File: src/rtl/cpu_ctrl_pkg.sv
// Shared control-unit constants: fetch sequencer state encodings and defaults.
package cpu_ctrl_pkg;

   localparam int STATE_W = 3;

   localparam logic [STATE_W-1:0] FS_IDLE   = 3'd0;
   localparam logic [STATE_W-1:0] FS_ADDR   = 3'd1;
   localparam logic [STATE_W-1:0] FS_READ   = 3'd2;
   localparam logic [STATE_W-1:0] FS_LOADIR = 3'd3;
   localparam logic [STATE_W-1:0] FS_EXEC   = 3'd4;
   localparam logic [STATE_W-1:0] FS_HALT   = 3'd5;

   localparam int MEM_WAIT_DEF = 2;

endpackage

File: src/rtl/fetch_wait_cnt.sv
// Loadable saturating up-counter; load clears it to 0, tc flags count >= TERM.
module fetch_wait_cnt #(
   parameter int W    = 4,
   parameter int TERM = 1
) (
   input  logic clk,
   input  logic clr,
   input  logic load,
   input  logic en,
   output logic tc
);

   localparam logic [W-1:0] TERM_V = W'(TERM);

   logic [W-1:0] cnt;

   always_ff @(posedge clk) begin
      if (clr || load)
         cnt <= '0;
      else if (en && (cnt != '1))
         cnt <= cnt + 1'b1;
   end

   assign tc = (cnt >= TERM_V);

endmodule

File: src/rtl/fetch_seq.sv
// Instruction-fetch sequencer: ADDR -> READ -> LOADIR -> EXEC handshake.
// Define FETCH_TIMEOUT_EN to add the READ timeout and sticky fault output.
module fetch_seq
   import cpu_ctrl_pkg::*;
#(
   parameter int MEM_WAIT       = MEM_WAIT_DEF,
   parameter int TIMEOUT_CYCLES = 64
) (
   input  logic         clk,
   input  logic         clr,
   input  logic         run,
   input  logic         mem_rdy,
   input  logic         exec_done,
   input  logic         branch_taken,
   input  logic         halt_req,
   output logic         pc_bus_out,
   output logic         mar_en,
   output logic         pc_en,
   output logic         pc_inc,
   output logic         mem_rd,
   output logic         mdr_en,
   output logic         mdr_bus_out,
   output logic         ir_en,
   output logic         exec_start,
   output logic         busy,
   output logic         halted,
`ifdef FETCH_TIMEOUT_EN
   output logic         fault,
`endif
   output logic [2:0]   state
);

   if (MEM_WAIT < 1 || MEM_WAIT > 15 || TIMEOUT_CYCLES < 1 || TIMEOUT_CYCLES > 127) begin : g_bad_param
      $error("fetch_seq: MEM_WAIT must be 1..15 and TIMEOUT_CYCLES 1..127");
   end

   logic [STATE_W-1:0] cur, nxt;
   logic exec_first;
   logic wait_tc, rd_ok, to_hit;
   logic s_addr, s_read, s_loadir, s_exec, s_halt, live;

   assign s_addr   = (cur == FS_ADDR);
   assign s_read   = (cur == FS_READ);
   assign s_loadir = (cur == FS_LOADIR);
   assign s_exec   = (cur == FS_EXEC);
   assign s_halt   = (cur == FS_HALT);

   // Minimum-wait counter: cleared in ADDR, counts READ cycles.
   fetch_wait_cnt #(.W(4), .TERM(MEM_WAIT - 1)) u_wait (
      .clk  (clk),
      .clr  (clr),
      .load (s_addr),
      .en   (s_read),
      .tc   (wait_tc)
   );

   assign rd_ok = s_read & wait_tc & mem_rdy;

`ifdef FETCH_TIMEOUT_EN
   logic to_tc;

   fetch_wait_cnt #(.W(7), .TERM(TIMEOUT_CYCLES - 1)) u_timeout (
      .clk  (clk),
      .clr  (clr),
      .load (s_addr),
      .en   (s_read),
      .tc   (to_tc)
   );

   // An accepted mem_rdy wins over a timeout landing in the same cycle.
   assign to_hit = s_read & to_tc & ~rd_ok;

   always_ff @(posedge clk) begin
      if (clr)
         fault <= 1'b0;
      else if (to_hit)
         fault <= 1'b1;
   end
`else
   assign to_hit = 1'b0;
`endif

   always_comb begin
      nxt = cur;
      case (cur)
         FS_IDLE:   if (run) nxt = FS_ADDR;
         FS_ADDR:   nxt = FS_READ;
         FS_READ:   if (rd_ok) nxt = FS_LOADIR;
                    else if (to_hit) nxt = FS_HALT;
         FS_LOADIR: nxt = FS_EXEC;
         FS_EXEC:   if (exec_done) begin
                       if (halt_req)  nxt = FS_HALT;
                       else if (run)  nxt = FS_ADDR;
                       else           nxt = FS_IDLE;
                    end
         FS_HALT:   nxt = FS_HALT;
         default:   nxt = FS_IDLE;
      endcase
   end

   always_ff @(posedge clk) begin
      if (clr) begin
         cur        <= FS_IDLE;
         exec_first <= 1'b0;
      end else begin
         cur        <= nxt;
         exec_first <= (nxt == FS_EXEC) && !s_exec;
      end
   end

   // Every strobe is gated by clr so a mid-operation reset drives nothing.
   assign live        = ~clr;
   assign pc_bus_out  = live & s_addr;
   assign mar_en      = live & s_addr;
   assign pc_inc      = live & s_addr;
   assign pc_en       = live & (s_addr | (s_exec & exec_done & branch_taken));
   assign mem_rd      = live & s_read;
   assign mdr_en      = live & rd_ok;
   assign mdr_bus_out = live & s_loadir;
   assign ir_en       = live & s_loadir;
   assign exec_start  = live & s_exec & exec_first;
   assign busy        = live & (s_addr | s_read | s_loadir | s_exec);
   assign halted      = live & s_halt;
   assign state       = cur;

endmodule

File: config.mk
export PLATFORM = asap7
export DESIGN_NAME = fetch_seq
export DESIGN_NICKNAME = d
export VERILOG_FILES = /design/src/rtl/cpu_ctrl_pkg.sv /design/src/rtl/fetch_wait_cnt.sv /design/src/rtl/fetch_seq.sv
export SDC_FILE = /design/constraint.sdc
export NUM_CORES = 1
export LEC_CHECK = 0
export BUFFER_PORTS_ARGS = -buffer_cell BUFx2_ASAP7_75t_R
export CAP_MARGIN = 20
export CORE_AREA = 1 1 5.1 5.3
export CORNER = TC
export DETAILED_ROUTE_END_ITERATION = 16
export DIE_AREA = 0 0 6.1 6.3
export GPL_ROUTABILITY_DRIVEN = 0
export PLACE_DENSITY_LB_ADDON = 0.3
export SKIP_CTS_REPAIR_TIMING = 1
export SYNTH_ARGS = -nofsm -noshare
export SYNTH_HDL_FRONTEND = slang
export SYNTH_SLANG_ARGS = --single-unit
File: constraint.sdc
# times in ps, capacitances in fF
create_clock -name clk -period 278 [get_ports clk]
set_input_delay 69.5 -clock clk [delete_from_list [all_inputs] [get_ports clk]]
set_output_delay 69.5 -clock clk [all_outputs]
set_load 3 [all_outputs]
* After elaboration in Yosys (flattened, before gate mapping)
Cells that the tools add are included.
** Cells by class
- Add/subtract/negate cells :: 1
- Order comparisons :: 1
- Equal/unequal tests :: 7
- Muxes and demuxes :: 6
- Bitwise gates (word level) :: 18
- Reduce and logical (&&, ||, !) cells :: 5
** Operators with widths (count)
- one-hot mux 3 bit (6 select lines) :: 1
- bitwise AND 1 bit :: 13
- 2-to-1 mux 3 bit :: 4
- equality test 3 bit (second input constant) :: 3
- equality test 3 x 2 -> 1 bit (second input constant) :: 2
- adder 4 x 1 -> 4 bit (second input constant) :: 1
- >= comparator 4 x 1 -> 1 bit (second input constant) :: 1
- inequality test 4 bit (second input constant) :: 1
- OR 1 bit :: 4
- equality test 3 x 1 -> 1 bit (second input constant) :: 1
- zero test 3 bit :: 1
- logical AND 1 bit :: 2
- zero test 1 bit :: 1
- logical OR 1 bit :: 1
- 2-to-1 mux 1 bit :: 1
- inverter 1 bit :: 1
** Storage, ports and cells
- Flip-flop bits (word level) :: 8
- Input port bits :: 7
- Output and inout port bits :: 14
- Word-level logic and storage cells :: 41

* Longest topological paths before layout
Gate-level depths: netlist of the first run.
- Depth after elaboration :: 7
- Depth in mapped cells :: 5
- Gate-level depth less buffers :: 4

* Modules after synthesis
From an unflattened synthesis of the first run, not the netlist that was laid out.
** Second synthesis, totals
- Cells, all modules :: 62
- Area total of the unflattened synthesis :: 7.465 µm²
** By module, submodules not included
- fetch_seq :: instances 1, cells each 40, area each 4.564 µm², seq. area each 1.166 µm²
- fetch_wait_cnt :: instances 1, cells each 22, area each 2.901 µm², seq. area each 1.166 µm²

* Worst setup path after synthesis of the first run
OpenSTA, ideal clock, no wires.
- Path kind :: flip-flop to output port
- From :: register cur[0], in the netlist state[0]
- To :: output port mdr_en
- Arrival time :: 187.5 ps
- Required time :: 208.5 ps
- Setup slack :: 21.0 ps
- Stages on the path, launching flop included :: 6
- Buffers on the path :: 1
- Path through :: DFFHQNx1 BUFx12f INVx8 OR3x1 NOR2x2 AND3x1
** Between the ends
- Cells in the longest elaborated chain, start to end :: 4
** Ends and longest elaborated chain
- start, declared :: line fetch_seq.sv:37 : logic [STATE_W-1:0] cur, nxt;
- start signal, assigned :: line fetch_seq.sv:106 : cur <= nxt;
- equality test 3 x 2 -> 1 bit :: line fetch_seq.sv:43 : assign s_read = (cur == FS_READ);
- bitwise AND 1 bit (2 in a row) :: line fetch_seq.sv:57 : assign rd_ok = s_read & wait_tc & mem_rdy;
- bitwise AND 1 bit :: line fetch_seq.sv:118 : assign mdr_en = live & rd_ok;
- end, declared :: line fetch_seq.sv:21 : output logic mdr_en,
Every way passes these cells.

* Final worst setup path of the first run
Same ends and word-level chain as after synthesis.

==> out/qor.yml, run 1 <==
status:
  outcome: "complete, but fails checks"
  violations: "negative setup slack"
final_layout:
  final_nets: 103
  stdcell_area_sq_um: 11.3
  drive_gt1_share_pct: 57.4
  diodes: 0
  utilization_pct: 68.9
  area_growth_pct: 46.5
  fillerInstances: 92
routing:
  drt_iter0_drc: 23
  wirelength_microns: 167
  vias_per_cell: 5.60
  wl_per_cell_microns: 1.35
  ant_nets: 0
  vias: 694
  first_pass_iters: 2
  drc: 0
die:
  die_area_sq_um: 38.4
  die_h_microns: 6.30
  start_util_pct: 47.0
  coreArea_sq_um: 16.4
  ios: 21
  rows: 15
  die_x_microns: 6.10
place:
  hpwl_microns: 128
  port_buffers: 20
  placed_area_sq_um: 9.89
synthesis:
  synthSimpleGateAreaFrac_pct: 32.7
  synthAdderAreaFrac_pct: 0
  yosys.area_share.xor_xnor_pct: 0
  synth-compound-area-share_pct: 19.5
  yosysSeqAreaShare_pct: 30.2
  syn_inst: 65
  ys_types: 25
  synth_area_per_cell_sq_um: 0.119
  ys_ff_latch: 8
  synth_comb_area_leader: "simple AND/OR/NAND/NOR gates"
  syn_area_sq_um: 7.71
  syn_nets: 72
  synth_warnings: 1
sta:
  rsz0062_at_grt: "true"
  worst_slack_ps: -10.6
  maxSlewViolCount: 0
  slew_headroom_pct: 84.5
  setup_tns_ps: -43.9
  hold_violations: 0
  setup_violations: 9
  layout_min_cycle_time_ps: 289
  fin_crit_sh_pct: 104
  finClkSkew_ps: 2.36
  max_freq_mhz: 3470
  worstMarginPinSlew_ps: 49.5
clock_network:
  cts_tree: "built"
  cts-root-buf: "BUFx2"
  clk_pin_slew_ps: 15
  clock_path_buffers: 2
  htreeDepth: 1
  clk_latency_ps: 37
  numCtsBuffers: 3
  cts_sinks: 8
global_routing:
  gr-total-overflow: 0
  grt_pass1_wl_microns: 255
  grt_usage_pct: 5.23
  grt_max_degree: 10
  grt_pass1_vias: 655
worst_setup_path:
  cp.arrival_ps: 219
  path_cells: "INVx8, OR3x1, NOR2x2, AND3x1, BUFx3"
  slowest_stage: "DFFHQNx2"
  crit_path_start_kind: "register"
  critPathRequiredTime_ps: 209
  max_stage_delay_ps: 76
  r2r_slack_ps: 53
  cp-end-kind: "output port"
  cp_max_fo: 4
  crit_type: "reg2out"
pwr:
  ir_worst_vdd_mv: 1.74
  powerDensity_nw_per_um2: 7870
  leakagePower_uw: 0.0130
worst_hold_path:
  worst_hold_path_type: "in2reg"
run:
  cap_violations: 0
[sequential cells by signal, indices dropped and copies added, names as in the netlist]
signal / flops
exec_first: 1
state: 3
u_wait.cnt: 4
[area by class of cell]
class	instances	area [sq um]	share of cell area, %
multi-input cells	40	4.20	37.2
well taps	30	0.875	7.74
clock buffers	3	0.219	1.94
flip-flops and latches	8	2.35	20.8
repair buffers	33	3.08	27.2
inverters	10	0.583	5.16
[power by group]
group	internal (uW)	switching, uW	leakage [uW]	total [uW]
registers	36.4	1.92	0.00182	38.3
logic	15.3	12.9	0.0110	28.1
clock network	11.0	11.5	0.000205	22.5
[metrics by stage]
stage | total power (uW) | hold slack, ps | std cells | worst slack (ps)
2_1_floorplan | 55.7 | 59.2 | 65 | 21.0
3_3_place_gp | 61.4 | 63.8 | 115 | 17.4
3_5_place_dp | 61.5 | 63.7 | 115 | 14.5
4_1_cts | 83.2 | 60.9 | 118 | -28.1
5_1_grt | 91.3 | 58.5 | 124 | -16.3
6_report | 89.0 | 59.9 | 124 | -10.6
[cell usage after synthesis]
| master | n | share of area (%) |
|---|---|---|
| NOR2x1 | 2 | 2.3 |
| OR4x1 | 2 | 2.6 |
| NOR2x2 | 1 | 1.9 |
| AOI211x1 | 1 | 2.3 |
| INVx8 | 1 | 1.9 |
| BUFx12f | 1 | 3.4 |
| OR2x2 | 1 | 1.1 |
| AND3x2 | 1 | 1.3 |
| OAI21x1 | 1 | 1.5 |
| OR3x1 | 3 | 3.4 |
| BUFx2 | 5 | 4.7 |
| OAI22x1 | 1 | 1.9 |
| AND3x1 | 8 | 9.1 |
| AO21x1 | 3 | 3.4 |
| BUFx6f | 1 | 1.9 |
| OA211x2 | 3 | 4.5 |
| OA21x2 | 3 | 4.0 |
| INVx4 | 1 | 1.1 |
| AND4x1 | 2 | 2.6 |
| DFFHQNx1 | 8 | 30 |
| NAND2x1 | 4 | 4.5 |
| AND2x2 | 2 | 2.3 |
| AO33x2 | 1 | 1.9 |
| OR4x2 | 1 | 1.5 |
| INVx1 | 8 | 4.5 |
[critical path: cells and delay by family (launching register included)]
kind / cells / cell delay (ps)
buffers and inverters: 2 / 31
flip-flops: 1 / 76
AND/OR/NAND/NOR: 3 / 74
[layer usage]
| metal | up-vias | global-route usage [%] | wire, microns |
|---|---|---|---|
| M2 | 358 | 9.93 | 59 |
| M6 | 0 | 0 | 0 |
| M4 | 14 | 2.52 | 15 |
| M3 | 43 | 10.7 | 86 |
| M7 | - | 0 | 0 |
| M5 | 0 | 2.29 | 6 |
| M1 | 279 | - | - |
[cells by family (layout without fill, tap and decap cells)]
kind of cell           count (synthesis)  after routing
and+or+nand+nor                       27             27
buffers and inverters                 17             46
AOI/OAI and AO/OA                     13             13
DFF                                    8              8
[cells in the final DEF (no fill, tap or decap), drive strengths merged]
cell type / netlist / layout
OR3: 3 / 3
OAI21: 1 / 1
OR4: 3 / 3
BUF: 7 / 36
OAI22: 1 / 1
AND3: 9 / 9
DFFHQN: 8 / 8
OR2: 1 / 1
AO21: 3 / 3
NOR2: 3 / 3
NAND2: 4 / 4
AO33: 1 / 1
INV: 10 / 10
AND2: 2 / 2
AOI211: 1 / 1
OA21: 3 / 3
OA211: 3 / 3
AND4: 2 / 2
[path summary, 6_finish.rpt]
kind	from	to	depth (start not counted)
setup / recovery	state[0]	mdr_en	5
hold / removal	mem_rdy	state[0]	2
setup reg to reg	state[0]	u_wait.cnt[3]	5
hold reg to reg	u_wait.cnt[3]	u_wait.cnt[3]	1
Note: power is estimated with default switching activity, not from simulation.
==> run 2: changes to the inputs <==
==> constraint.sdc (replaced) <==
# times in ps, capacitances in fF
create_clock -name clk -period 285 [get_ports clk]
set_input_delay 71.25 -clock clk [delete_from_list [all_inputs] [get_ports clk]]
set_output_delay 71.25 -clock clk [all_outputs]
set_load 3 [all_outputs]
==> run 2 against run 1 <==
  * The flow still finishes with violations (negative setup slack)
  * Die area unchanged
  * Routed wire length down 4.2%
  * Combinational power down 7%
  * Setup slack worse by 0.80 ps
  * Largest power group unchanged
  * Sequential power down 1%
  * Clock skew down 0.13 ps
  * Via count down 8.2%
  * First-iteration DRC count down 65%
  * Sequential share of layout area up 0.63 points
  * Total power down 3.2%
==> out/qor.yml, run 2 (synthesis gave the netlist of run 1 again) <==
final_layout:
  stdcell_area_sq_um: 11.0
  layout_common_cells: "BUFx2, BUFx3, INVx1"
  area_growth_pct: 43.1
  final_common_cell: "BUFx2"
  drive_gt1_share_pct: 56.7
  utilization_pct: 67.3
  final_nets: 99
  diodes: 0
  largest_register: "u_wait.cnt"
  largest_reg_flops: 4
clock_network:
  clk_latency_ps: 37
  clk_pin_slew_ps: 17
  clock_path_buffers: 2
  cts_tree: "built"
  cts-root-buf: "BUFx2"
  htreeDepth: 1
  numCtsBuffers: 3
  cts_sinks: 8
pwr:
  switchingPower_uw: 25.6
  pwr-share-seq_pct: 44.0
  switching_share_pct: 29.7
  pwr-share-comb_pct: 30.3
  p_int_uw: 60.5
  leakagePower_uw: 0.0126
  clkPwrFrac_pct: 25.7
  powerDensity_nw_per_um2: 7800
  ir_worst_vdd_mv: 2.35
worst_setup_path:
  cp_max_fo: 6
  crit_type: "reg2out"
  startpoint: "state[0]"
  cp_top_family: "simple AND/OR/NAND/NOR gates"
  crit_path_start_kind: "register"
  slowest_stage: "DFFHQNx2"
  cp.arrival_ps: 225
  path_cells: "INVx8, OR3x1, NOR2x2, AND3x1, BUFx3"
  reg2reg_from: "state[0]"
  critPathBufInv: 2
  max_stage_delay_ps: 76
  critPathRequiredTime_ps: 214
  cp-end-kind: "output port"
sta:
  finClkSkew_ps: 2.23
  fin_crit_sh_pct: 104
  setup_tns_ps: -34.9
  hold_violations: 0
  hold_ws_ps: 56.3
  slew_headroom_pct: 84.8
  setup_violations: 8
  layout_min_cycle_time_ps: 296
  worstMarginPinSlew_ps: 48.7
  rsz0062_at_grt: "true"
  max_freq_mhz: 3370
  worst_slack_ps: -11.4
  maxSlewViolCount: 0
routing:
  first_pass_iters: 3
  vias_per_cell: 5.31
  wl_m4_microns: 18
  ant_nets: 0
  drt_iter0_drc: 8
  wl_m2_microns: 51
  vias: 637
  m3WireLength_microns: 86
  wl_per_cell_microns: 1.33
  drc: 0
  wirelength_microns: 160
worst_hold_path:
  worst_hold_path_type: "in2reg"
  hold_path_startpoint: "clr"
die:
  die_area_sq_um: 38.4
  coreArea_sq_um: 16.4
  ios: 21
  start_util_pct: 47.0
  die_x_microns: 6.10
  die_h_microns: 6.30
  rows: 15
place:
  placed_area_sq_um: 9.71
  hpwl_microns: 121
  port_buffers: 20
  pre_cts_ws_ps: 18.0
global_routing:
  grt_usage_pct: 5.06
  grt_pass1_wl_microns: 251
  grt_max_degree: 10
  gr-total-overflow: 0
  grt_pass1_vias: 629
status:
  violations: "negative setup slack"
  outcome: "complete, but fails checks"
run:
  cap_violations: 0
==> run 2: final timing paths <==
path                            cells after the start  slack, ps       endpoint
worst max-delay path                                5        -11         mdr_en
worst min register to register                      1         63  u_wait.cnt[3]
worst min-delay path                                2         56  u_wait.cnt[3]
worst max register to register                      5         56  u_wait.cnt[3]
==> run 2: area by class of cell <==
class                           instances  area (sq um)
Multi-Input combinational cell         40          4.20
Timing Repair Buffer                   29          2.80
Fill cell                             100          5.37
Clock buffer                            3         0.219
Sequential cell                         8          2.36
Inverter                               10         0.583
Tap cell                               30         0.875
==> run 2: power groups by stage <==
stage	logic, uW	registers (uW)	clock network (uW)
floorplan	17.1	37.2	0
detailed placement	20.5	38.6	0
CTS	20.6	37.5	22.6
finish	26.1	37.9	22.2
global route	27.0	37.9	23.7
global placement	20.4	38.6	0
==> run 2: per-stage QoR <==
stage	total power, uW	instances
global placement	59.0	113
CTS	80.7	116
global route	88.6	120
floorplan	54.3	65
finish	86.1	120
detailed placement	59.1	113
==> run 2: per-layer routing <==
| layer | share of wire (%) | up-vias | track usage (%) |
|---|---|---|---|
| M7 | 0 | - | 0 |
| M6 | 0 | 0 | 0 |
| M5 | 2.5 | 0 | 0.871 |
| M4 | 11 | 12 | 2.87 |
| M3 | 54 | 36 | 10.8 |
| M2 | 32 | 318 | 9.94 |
| M1 | - | 271 | - |
==> run 3: changes to the inputs <==
--- a/config.mk
+++ b/config.mk
@@ -12,8 +12,10 @@
 export DETAILED_ROUTE_END_ITERATION = 16
 export DIE_AREA = 0 0 6.1 6.3
 export GPL_ROUTABILITY_DRIVEN = 0
+export MAX_ROUTING_LAYER = M5
 export PLACE_DENSITY_LB_ADDON = 0.3
 export SKIP_CTS_REPAIR_TIMING = 1
 export SYNTH_ARGS = -nofsm -noshare
 export SYNTH_HDL_FRONTEND = slang
 export SYNTH_SLANG_ARGS = --single-unit
+export TNS_END_PERCENT = 100
==> run 3 against run 2 <==
  * The run still ends with negative setup slack unresolved
  * Via count rose by 4.7%
  * Flip-flop and latch count is the same
  * Critical path depth is the same
  * Sequential power about the same
  * Design area shrank 0.66%
  * First-iteration DRC count is 50% lower
  * Routed wire length up 2.5%
  * Combinational power decreased by 2%
  * Final cell count stayed put
  * Count of clock-buffer cells in the layout unchanged
  * Register-to-register slack improved by 19 ps
  * Hold slack got worse by 0.072 ps
==> out/qor.yml, run 3 (synthesis gave the netlist of run 1 again) <==
status:
  outcome: "complete, but fails checks"
  violations: "negative setup slack"
sta:
  setup_violations: 9
  max_freq_mhz: 3390
  worstMarginPinSlew_ps: 48.7
  rsz0062_at_grt: "true"
  worst_slack_ps: -10.4
  layout_min_cycle_time_ps: 295
  maxSlewViolCount: 0
  finClkSkew_ps: 2.08
  hold_violations: 0
  fin_crit_sh_pct: 104
  slew_headroom_pct: 84.8
die:
  die_area_sq_um: 38.4
  start_util_pct: 47.0
  rows: 15
  ios: 21
  coreArea_sq_um: 16.4
  die_h_microns: 6.30
  die_x_microns: 6.10
routing:
  drt_iter0_drc: 4
  wl_m4_microns: 18
  first_pass_iters: 2
  wl_m2_microns: 54
  vias: 667
  wl_per_cell_microns: 1.37
  ant_nets: 0
  vias_per_cell: 5.56
  drc: 0
  wirelength_microns: 164
  m3WireLength_microns: 87
final_layout:
  final_nets: 99
  fillerInstances: 103
  finalNonFillerCells: 120
  area_growth_pct: 42.2
  drive_gt1_share_pct: 56.7
  final_common_cell: "BUFx2"
  largest_reg_flops: 4
  diodes: 0
  largest_register: "u_wait.cnt"
  layout_common_cells: "BUFx2, BUFx3, INVx1"
worst_setup_path:
  crit_type: "reg2out"
  reg2reg_from: "state[0]"
  cp.arrival_ps: 224
  r2r_end: "u_wait.cnt[3]"
  cp-end-kind: "output port"
  r2r_cells: 4
  critPathRequiredTime_ps: 214
  r2r_slack_ps: 75
  crit_path_start_kind: "register"
  cp_max_fo: 6
pwr:
  p_total_uw: 85.7
  powerDensity_nw_per_um2: 7820
  ir_worst_vdd_mv: 2.35
  leakagePower_uw: 0.0124
clock_network:
  clk_pin_slew_ps: 17
  clk_latency_ps: 38
  cts-root-buf: "BUFx2"
  htreeDepth: 1
  numCtsBuffers: 3
  cts_sinks: 8
  clock_path_buffers: 2
  cts_tree: "built"
global_routing:
  grt_pass1_vias: 625
  grt_max_degree: 10
  grt_usage_pct: 6.58
  gr-total-overflow: 0
  grt_pass1_wl_microns: 252
place:
  port_buffers: 20
  dp.cells: 113
  hpwl_microns: 121
worst_hold_path:
  hold_path_startpoint: "clr"
  worst_hold_path_type: "in2reg"
  hold_depth: 2
  whs_endpoint: "u_wait.cnt[3]"
run:
  cap_violations: 0
run 3: final cells by class:
cell class | instances | area [sq um] | share of cell area, %
Clock buffer | 3 | 0.219 | 1.99
Tap cell | 30 | 0.875 | 7.98
Multi-Input combinational cell | 40 | 4.20 | 38.3
Inverter | 10 | 0.583 | 5.32
Timing Repair Buffer | 29 | 2.73 | 24.9
Sequential cell | 8 | 2.36 | 21.5
run 3: worst max-delay path by stage:
stage / from / endpoint / slack (ps) / cells past startpoint
2_1_floorplan: state[0] / mdr_en / 26 / 5
3_3_place_gp: clr / exec_start / 19 / 5
3_5_place_dp: clr / exec_start / 18 / 5
4_1_cts: state[0] / pc_en / -24 / 5
5_1_grt: state[0] / mdr_en / -16 / 5
6_report: state[0] / mdr_en / -10 / 5
run 3: metrics by stage:
stage	util (%)	instance area (sq um)	hold slack (ps)	worst slack (ps)	setup TNS, ps
after floorplan	-	7.71	59.2	26.2	0
after global placement	59.2	9.71	63.1	19.3	0
after detailed placement	59.2	9.71	63.3	18.0	0
after CTS	60.5	9.93	54.4	-24.4	-145
after global routing	66.8	11.0	57.5	-16.4	-84.0
final	66.8	11.0	56.2	-10.4	-39.8
run 3: power by group:
part / total, uW / switching [uW] / leakage (uW) / internal [uW]
registers: 37.9 / 2.28 / 0.00187 / 35.6
logic: 25.5 / 11.9 / 0.0103 / 13.6
clock network: 22.4 / 11.6 / 0.000205 / 10.8
total: 85.7 / 25.7 / 0.0124 / 60.0
run 3: metal layers:
layer / up-vias / GRT usage (%) / part of all wire (%)
M1: 271 / - / -
M2: 337 / 10.3 / 33
M3: 47 / 10.7 / 53
M4: 12 / 2.64 / 11
M5: 0 / 0.762 / 1.8
M6: 0 / - / 0
M7: - / - / 0
run 3: critical path: stages, from the launching register on:
cell and delay [ps]:
DFFHQNx2 76, INVx8 12, OR3x1 37, NOR2x2 14, AND3x1 25, BUFx3 21
